--- config.mk ---
export PLATFORM = asap7
export DESIGN_NAME = darkbus_arbiter
export DESIGN_NICKNAME = d
export VERILOG_FILES = /design/src/rtl/darkbus_pkg.sv /design/src/rtl/darkbus_rr_pick.sv /design/src/rtl/darkbus_arbiter.sv
export SDC_FILE = /design/constraint.sdc
export NUM_CORES = 1
export LEC_CHECK = 0
export BUFFER_PORTS_ARGS = -buffer_cell BUFx2_ASAP7_75t_R
export CAP_MARGIN = 25
export CORE_MARGIN = 1.2
export CORE_UTILIZATION = 38
export CORNER = WC
export DETAILED_ROUTE_END_ITERATION = 16
export MAX_ROUTING_LAYER = M5
export PLACE_DENSITY = 0.89
export RECOVER_POWER = 100
export SLEW_MARGIN = 20
export SYNTH_ARGS = -nofsm -noshare
export SYNTH_HDL_FRONTEND = slang
export SYNTH_SLANG_ARGS = --single-unit
--- constraint.sdc ---
# times in ps, capacitances in fF
create_clock -name clk -period 525 [get_ports clk]
set_clock_uncertainty 20 [all_clocks]
set_input_delay 105 -clock clk [delete_from_list [all_inputs] [get_ports clk]]
set_output_delay 105 -clock clk [all_outputs]
set_load 5 [all_outputs]
--- src/rtl/darkbus_pkg.sv ---
// ----------------------------------------------------------------------------
// darkbus_pkg: shared states, default widths and round-robin index helper. Rev 1.0
// ----------------------------------------------------------------------------
`default_nettype none

package darkbus_pkg;

  typedef enum logic [0:0] {
    IDLE = 1'b0,
    BUSY = 1'b1
  } state_t;

  localparam int DEF_N_PROV  = 2;
  localparam int DEF_ADDR_W  = 32;
  localparam int DEF_DATA_W  = 32;
  localparam int DEF_TIMEOUT = 255;

  function automatic int rr_idx(input int last, input int off, input int n);
    return (last + off) % n;
  endfunction

endpackage

`default_nettype wire

--- src/rtl/darkbus_rr_pick.sv ---
// ----------------------------------------------------------------------------
// darkbus_rr_pick: combinational round-robin picker starting after last. Rev 1.0
// ----------------------------------------------------------------------------
`default_nettype none

module darkbus_rr_pick import darkbus_pkg::*; #(
  parameter int N  = DEF_N_PROV,
  parameter int IW = $clog2(DEF_N_PROV)
) (
  input  logic [N-1:0]  req,
  input  logic [IW-1:0] last,
  output logic [IW-1:0] winner,
  output logic          valid
);

  logic [IW-1:0] cand;

  // Walk offsets from farthest to nearest so the nearest requester after
  // 'last' is written last and therefore wins.
  always_comb begin
    winner = '0;
    valid  = 1'b0;
    cand   = '0;
    for (int k = N; k >= 1; k--) begin
      cand = IW'(rr_idx(int'(last), k, N));
      if (req[cand]) begin
        winner = cand;
        valid  = 1'b1;
      end
    end
  end

endmodule

`default_nettype wire

--- src/rtl/darkbus_arbiter.sv ---
// ----------------------------------------------------------------------------
// darkbus_arbiter: N-provider to 1-consumer round-robin darkbus arbiter. Rev 1.0
// Optional: define DARKBUS_TIMEOUT_EN for an ack timeout with error response.
// ----------------------------------------------------------------------------
`default_nettype none

module darkbus_arbiter import darkbus_pkg::*; #(
  parameter int N_PROV  = DEF_N_PROV,
  parameter int ADDR_W  = DEF_ADDR_W,
  parameter int DATA_W  = DEF_DATA_W,
  parameter int TIMEOUT = DEF_TIMEOUT
) (
  input  logic                           clk,
  input  logic                           resn,
  input  logic [N_PROV-1:0]              p_en,
  input  logic [N_PROV-1:0]              p_re,
  input  logic [N_PROV-1:0]              p_we,
  input  logic [N_PROV*(DATA_W/8)-1:0]   p_be,
  input  logic [N_PROV*ADDR_W-1:0]       p_addr,
  input  logic [N_PROV*DATA_W-1:0]       p_wdata,
  output logic [DATA_W-1:0]              p_rdata,
  output logic [N_PROV-1:0]              p_rack,
  output logic [N_PROV-1:0]              p_wack,
  output logic [N_PROV-1:0]              p_err,
  output logic                           c_en,
  output logic                           c_re,
  output logic                           c_we,
  output logic [DATA_W/8-1:0]            c_be,
  output logic [ADDR_W-1:0]              c_addr,
  output logic [DATA_W-1:0]              c_wdata,
  input  logic [DATA_W-1:0]              c_rdata,
  input  logic                           c_rack,
  input  logic                           c_wack,
  output logic [$clog2(N_PROV)-1:0]      gnt
);

  localparam int BW = DATA_W / 8;
  localparam int IW = $clog2(N_PROV);

  state_t        state, state_nx;
  logic [IW-1:0] last, gnt_nx, last_nx, pick;
  logic          pick_vld;
  logic          sel_en, ack, timeout_hit;

  logic [BW-1:0]     be_arr    [N_PROV];
  logic [ADDR_W-1:0] addr_arr  [N_PROV];
  logic [DATA_W-1:0] wdata_arr [N_PROV];

  generate
    for (genvar i = 0; i < N_PROV; i++) begin : g_unpack
      assign be_arr[i]    = p_be[i*BW +: BW];
      assign addr_arr[i]  = p_addr[i*ADDR_W +: ADDR_W];
      assign wdata_arr[i] = p_wdata[i*DATA_W +: DATA_W];
    end
  endgenerate

  darkbus_rr_pick #(
    .N  (N_PROV),
    .IW (IW)
  ) u_pick (
    .req    (p_en),
    .last   (last),
    .winner (pick),
    .valid  (pick_vld)
  );

  assign sel_en  = (state == BUSY) && p_en[gnt];
  assign ack     = c_rack | c_wack;
  assign p_rdata = c_rdata;

`ifdef DARKBUS_TIMEOUT_EN
  localparam int CW = $clog2(TIMEOUT + 1);
  logic [CW-1:0] to_cnt;

  always_ff @(posedge clk or negedge resn) begin
    if (!resn) begin
      to_cnt <= '0;
    end else if (state == IDLE) begin
      to_cnt <= '0;
    end else if (!ack) begin
      to_cnt <= to_cnt + CW'(1);
    end
  end

  // A consumer ack on the expiry cycle takes precedence over the error.
  assign timeout_hit = sel_en && !ack && (to_cnt == CW'(TIMEOUT - 1));
`else
  logic unused_timeout;
  assign unused_timeout = (TIMEOUT != 0);
  assign timeout_hit    = 1'b0;
`endif

  always_ff @(posedge clk or negedge resn) begin
    if (!resn) begin
      state <= IDLE;
      gnt   <= '0;
      last  <= IW'(N_PROV - 1);
    end else begin
      state <= state_nx;
      gnt   <= gnt_nx;
      last  <= last_nx;
    end
  end

  always_comb begin
    state_nx = state;
    gnt_nx   = gnt;
    last_nx  = last;
    case (state)
      IDLE: begin
        if (pick_vld) begin
          state_nx = BUSY;
          gnt_nx   = pick;
          last_nx  = pick;
        end
      end
      BUSY: begin
        if (!p_en[gnt] || ack || timeout_hit) state_nx = IDLE;
      end
      default: state_nx = IDLE;
    endcase
  end

  always_comb begin
    c_en    = 1'b0;
    c_re    = 1'b0;
    c_we    = 1'b0;
    c_be    = '0;
    c_addr  = '0;
    c_wdata = '0;
    p_rack  = '0;
    p_wack  = '0;
    p_err   = '0;
    if (state == BUSY) begin
      c_be    = be_arr[gnt];
      c_addr  = addr_arr[gnt];
      c_wdata = wdata_arr[gnt];
      if (sel_en && !timeout_hit) begin
        c_en = 1'b1;
        c_re = p_re[gnt];
        c_we = p_we[gnt];
      end
      // An aborted provider gets no ack even if the consumer answers late.
      if (sel_en) begin
        p_rack[gnt] = c_rack | (timeout_hit & p_re[gnt]);
        p_wack[gnt] = c_wack | (timeout_hit & p_we[gnt]);
        p_err[gnt]  = timeout_hit;
      end
    end
  end

endmodule

`default_nettype wire

==> results of run 1 <==
## through the flow
step	instance area, µm²	cells
floorplan	29.45	297
global placement	42.79	531
detailed placement	42.79	531
CTS	43.10	535
global route	43.20	536
finish	43.20	536
## final cells by class
cell class                      instances  area share, %
Inverter                                4         0.5400
Tie cell                                5         0.5062
Timing Repair Buffer                  232          39.82
Tap cell                               62          4.185
Sequential cell                         3          2.632
Clock buffer                            4         0.6750
Multi-Input combinational cell        226          51.64
## report_power, final
| group | total, W | switching [W] | internal [W] |
|---|---|---|---|
| registers | 0.0000107 | 0.00000238 | 0.00000827 |
| clock network | 0.00000833 | 0.00000242 | 0.00000590 |
| logic | 0.000312 | 0.000159 | 0.000153 |
| total | 0.000331 | 0.000164 | 0.000167 |
## cell families after synthesis
group,count (synthesis)
AND/OR/NAND/NOR,149
other,2
buffers and inverters,63
flip-flops,3
AO/OA/AOI/OAI,77
## synthesized netlist by cell type
cell         instances
NAND2x1              2
INVx1                2
OAI21x1              1
BUFx3                6
TIELOx1              1
BUFx12f              4
DFFASRHQNx1          3
AND4x1               2
BUFx2               43
TIEHIx1              1
OA21x2               4
NOR2x1               1
AND2x4              40
BUFx6f               6
AO32x1               1
OA22x2               1
AND2x2              98
AO21x1              70
AND3x1               6
INVx2                2
## state kept, by name, summed over array words and instances (netlist names)
name,flops
gnt,1
last,1
state,1
## critical path, stage by stage (launching register included)
cell         delay [ps]
DFFASRHQNx1         111
BUFx3                68
AND2x2               48
AO21x1               37
AND2x4               29
BUFx2                41
## worst min-delay path by stage
stage,start,endpoint,slack [ps],cells past startpoint
floorplan,resn,last,42,0
global placement,resn,last,74,1
detailed placement,resn,last,75,1
CTS,resn,last,22,1
global route,resn,last,22,1
finish,resn,last,22,1
## per-layer routing
| metal | vias to the layer above | share of wire [%] | GRT usage (%) |
|---|---|---|---|
| M7 | - | 0 | - |
| M2 | 1395 | 32 | 17.70 |
| M1 | 1261 | - | - |
| M5 | 0 | 14 | 6.787 |
| M3 | 299 | 37 | 15.32 |
| M4 | 179 | 17 | 5.879 |
| M6 | 0 | 0 | - |
## repair_timing
item                       in CTS  in global routing
gates resized for setup         1                  1
hold buffers                    0                  0
cloned                          0                  0
setup endpoints to repair      14                 40
setup buffers                   0                  1
==> flow_summary.toml, run 1 <==
[clock_network]
clk_latency_ps = 48
cts_buffer_depth = 2
clock_sinks = 3
cts_buffers = 3
clkTransAtPathRegs_ps = 14
cts-root-buf = "BUFx2"
cts_tree = "built"
cts_max_level = 1

[critical_path]
critPathCapture = "c_wdata[9]"
worstSetupPathType = "flop to output pin"
r2r_cells = 3
cp.arrival_ps = 389
end_kind = "output pin"
startpoint = "gnt"
worstReg2RegStart = "gnt"
r2r_slack_ps = 225
worst_setup_path_start_kind = "flop"
r2r_end = "gnt"
cp_max_fo = 28
worstPathRequired_ps = 400

[place]
gp_congestion = 0.6216
pre_cts_slack_ps = 51.01
port_buffers = 221
detailed_place_hpwl_um = 884.1

[synthesis]
yosysTopAreaCell = "AND2x2"
yosys_warnings = 1
yosys.area_share.simple_pct = 52.51
synth_top_area_share_pct = 29.24
ys_types = 20
synth_adder_area_share_pct = 0
synth-seq-area-share_pct = 3.879
yosys-top-cells-area = "AND2x2 (29%), AO21x1 (21%), AND2x4 (20%)"
syn-cell-area_um2 = 29.32
netlist_instances = 294
synthXorXnorAreaFrac_pct = 0
synth_comb_area_leader = "simple AND/OR/NAND/NOR gates"
syn_avg_cell_area_um2 = 0.09973
ys_ff_latch = 3
synth-compound-area-share_pct = 23.57

[layout]
final_common_cell = "BUFx2"
multi_input_area_um2 = 22.31
diodes = 0
finish.utilization_pct = 59.37
syn2layout_area_growth_pct = 47.34
design.final.nets = 653
drive_above_1_share_pct = 80.38
final_cell_mix = "BUFx2 (228), AND2x2 (98), AO21x1 (70)"
nFillCells = 415
seq_area_um2 = 1.137

[timing]
max_slew_margin_pct = 51.06
slew_violations = 0
fmax_mhz = 1947
setup_slack_ps = 11.46
fin_hold_ws_ps = 22.48
tightestPinTransition_ps = 156.6
final.setup.tns_ps = 0
hold_viol_final = 0
layout_min_cycle_time_ps = 513.5
setup_viol = 0
rsz0062_at_grt = "true"
fin_crit_sh_pct = 97.82

[global_routing]
grt_max_degree = 57
grt_pass1_vias = 3224
grt_pass1_wl_um = 1498
grt_use_total_pct = 11.90
grt.overflow.total = 0

[route]
drt-total-wl_um = 1010
drc = 0
first_pass_iters = 3
drt_iter0_drc = 56
vias = 3134
wl_m3_um = 371
ant_nets = 0
dr_wl_m4_um = 168
wl_m2_um = 325
drt-wirelength-per-cell_um = 1.884
via_per_inst = 5.847

[hold_path]
hp-class = "input pin to async pin"

[die]
die_w_um = 11.18
start_util_pct = 40.29
rows = 31
die_y_um = 11.18
die_area_um2 = 125.1
io_pins = 288
coreArea_um2 = 72.77

[power_and_ir_drop]
ir_drop_mv = 1.713
leakage_nw = 639.4
power_w = 0.0003312
power.density_mw_per_mm2 = 7666

[outcome]
outcome = "complete, no violations"

[run]
drv_cap = 0
Note: power is estimated with default switching activity, not from simulation.
==> inputs of run 2 (changes only) <==
--- a/config.mk
+++ b/config.mk
@@ -8,7 +8,7 @@
 export BUFFER_PORTS_ARGS = -buffer_cell BUFx2_ASAP7_75t_R
 export CAP_MARGIN = 25
 export CORE_MARGIN = 1.2
-export CORE_UTILIZATION = 38
+export CORE_UTILIZATION = 36
 export CORNER = WC
 export DETAILED_ROUTE_END_ITERATION = 16
 export MAX_ROUTING_LAYER = M5
@@ -17,4 +17,6 @@
 export SLEW_MARGIN = 20
 export SYNTH_ARGS = -nofsm -noshare
 export SYNTH_HDL_FRONTEND = slang
+export SYNTH_HIERARCHICAL = 1
+export SYNTH_MINIMUM_KEEP_SIZE = 0
 export SYNTH_SLANG_ARGS = --single-unit
==> run 2 against run 1 <==
Compared with the run above: non-clock buffer count is 3 lower; clock power increased by 3.5%; utilization increased by 0.44 points; cell count fell by 0.93%; worst setup slack better by 4.7 ps; register-to-register slack got worse by 32 ps; power fell by 26%; sequential share of layout area rose by 0.15 points; combinational power is 27% lower; sequential power down 25%.
==> flow_summary.toml, run 2 <==
[power_and_ir_drop]
leakage_nw = 566.0
ir_drop_mv = 1.393
power.density_mw_per_mm2 = 5981

[route]
first_pass_iters = 3
drt-total-wl_um = 989
drt_iter0_drc = 67
drc = 0
vias = 3138
ant_nets = 0
via_per_inst = 5.910
drt-wirelength-per-cell_um = 1.863

[timing]
final.setup.tns_ps = 0
slew_violations = 0
rsz0062_at_grt = "false"
setup_viol = 0
layout_min_cycle_time_ps = 508.9
fmax_mhz = 1965
max_slew_margin_pct = 53.38
fin_crit_sh_pct = 96.93
hold_viol_final = 0
fin_hold_ws_ps = 19.10
tightestPinTransition_ps = 149.2

[global_routing]
grt_max_degree = 42
grt_pass1_wl_um = 1537
grt_use_total_pct = 12.56
grt.overflow.total = 0
grt_pass1_vias = 3257

[die]
io_pins = 288
start_util_pct = 38.21
die_w_um = 10.91
die_area_um2 = 119.0
die_y_um = 10.91
coreArea_um2 = 68.23
rows = 30

[synthesis]
synthTopCellsByCount = "AND2x2 (139), AO21x1 (73), BUFx2 (49), AND3x1 (5), BUFx4f (5)"
yosys.area_share.simple_pct = 50.67
synth-compound-area-share_pct = 25.39
synth_adder_area_share_pct = 0
synth_top_area_share_pct = 46.64
synth_comb_area_leader = "simple AND/OR/NAND/NOR gates"
syn-cell-area_um2 = 26.07
synthArstFlopShare_pct = 100.0
yosys-top-cells-area = "AND2x2 (47%), AO21x1 (24%), BUFx2 (14%)"
ys_ff_latch = 3
yosysTopAreaCell = "AND2x2"
yosys_warnings = 33
synthXorXnorAreaFrac_pct = 0
yosysMostFrequentCell = "AND2x2"
netlist_instances = 294
syn_avg_cell_area_um2 = 0.08867
yosys_most_used_dff = "DFFASRHQNx1"
synth-seq-area-share_pct = 4.362
ys_types = 19

[critical_path]
cp.arrival_ps = 384
end_kind = "output pin"
worst_setup_path_start_kind = "flop"
worstPathRequired_ps = 400
worstSetupPathType = "flop to output pin"
cp_max_fo = 39
r2r_slack_ps = 194

[layout]
diodes = 0
reg.largest.list = "gnt: 1 flops, last: 1 flops, state: 1 flops"
syn2layout_area_growth_pct = 56.54
final_cell_mix = "BUFx2 (226), AND2x2 (139), AO21x1 (73)"
design.final.nets = 650
nFillCells = 396
drive_above_1_share_pct = 80.04
final_cells = 531
final_common_cell = "BUFx2"

[clock_network]
holdBufCountCts = 0
cts-root-buf = "BUFx2"
clk_latency_ps = 50
cts_setup_buffers = 0
clock_sinks = 3
cts_max_level = 1
cts_buffer_depth = 2
cts_buffers = 3
cts_tree = "built"
clkTransAtPathRegs_ps = 15

[run]
drv_cap = 0

[place]
detailed_place_hpwl_um = 873.8
gp_congestion = 0.6055
port_buffers = 221
place_inst = 527

[outcome]
outcome = "complete, no violations"

[hold_path]
hp-class = "input pin to async pin"
## run 2: cell type report
| class | instances | area (µm²) | share of cell area, % |
|---|---|---|---|
| Tie cell | 5 | 0.2187 | 0.5359 |
| Inverter | 5 | 0.3208 | 0.7860 |
| Tap cell | 60 | 1.750 | 4.287 |
| Clock buffer | 4 | 0.2916 | 0.7145 |
| Multi-Input combinational cell | 225 | 19.83 | 48.59 |
| Sequential cell | 3 | 1.137 | 2.787 |
| Timing Repair Buffer | 229 | 17.26 | 42.30 |
## run 2: worst paths after layout
kind	start	endpoint	depth (start not counted)
max reg2reg	gnt	state	4
max in group asynchronous	resn	last	1
min in group clk	c_wack	state	3
max	gnt	c_addr[28]	6
min reg2reg	last	last	2
min	resn	last	1
## run 2: metrics by stage
step / setup WS (ps) / power (W) / utilization (%) / area (µm²)
floorplan: 114.5 / 0.0001950 / - / 26.20
global placement: 46.05 / 0.0002310 / 58.82 / 40.14
detailed placement: 46.63 / 0.0002330 / 58.82 / 40.14
CTS: 1.116 / 0.0002430 / 59.36 / 40.50
global route: 2.202 / 0.0002548 / 59.81 / 40.81
finish: 16.12 / 0.0002441 / 59.81 / 40.81
## run 2: logic make-up (layout without fill, tap and decap cells)
family,after synthesis,count (layout)
other cells,2,5
simple gates,150,150
flops,3,3
compound gates,75,75
buf+inv,64,238
## run 2: power breakdown
part	internal, W	switching [W]	total, W
registers	0.00000672	0.00000125	0.00000798
logic	0.000111	0.000116	0.000228
clock network	0.00000591	0.00000271	0.00000862
total	0.000123	0.000120	0.000244
## run 2: repair_timing
item	in CTS	in global routing
gates resized for setup	2	7
pin swaps	0	0
endpoints found under the setup margin	61	62
## run 2: per-layer routing
layer | global-route usage, % | routed length [µm] | up-vias
M1 | - | - | 1250
M5 | 7.912 | 153 | 0
M4 | 5.386 | 145 | 208
M2 | 18.00 | 311 | 1386
M6 | - | 0 | 0
M7 | - | 0 | -
M3 | 16.78 | 377 | 294
## run 2: worst max-delay path, stage by stage, from the launching register on
cell	delay [ps]
DFFASRHQNx1	96
BUFx10	58
INVx6	31
BUFx12f	37
AO21x1	31
AND2x2	29
BUFx2	42
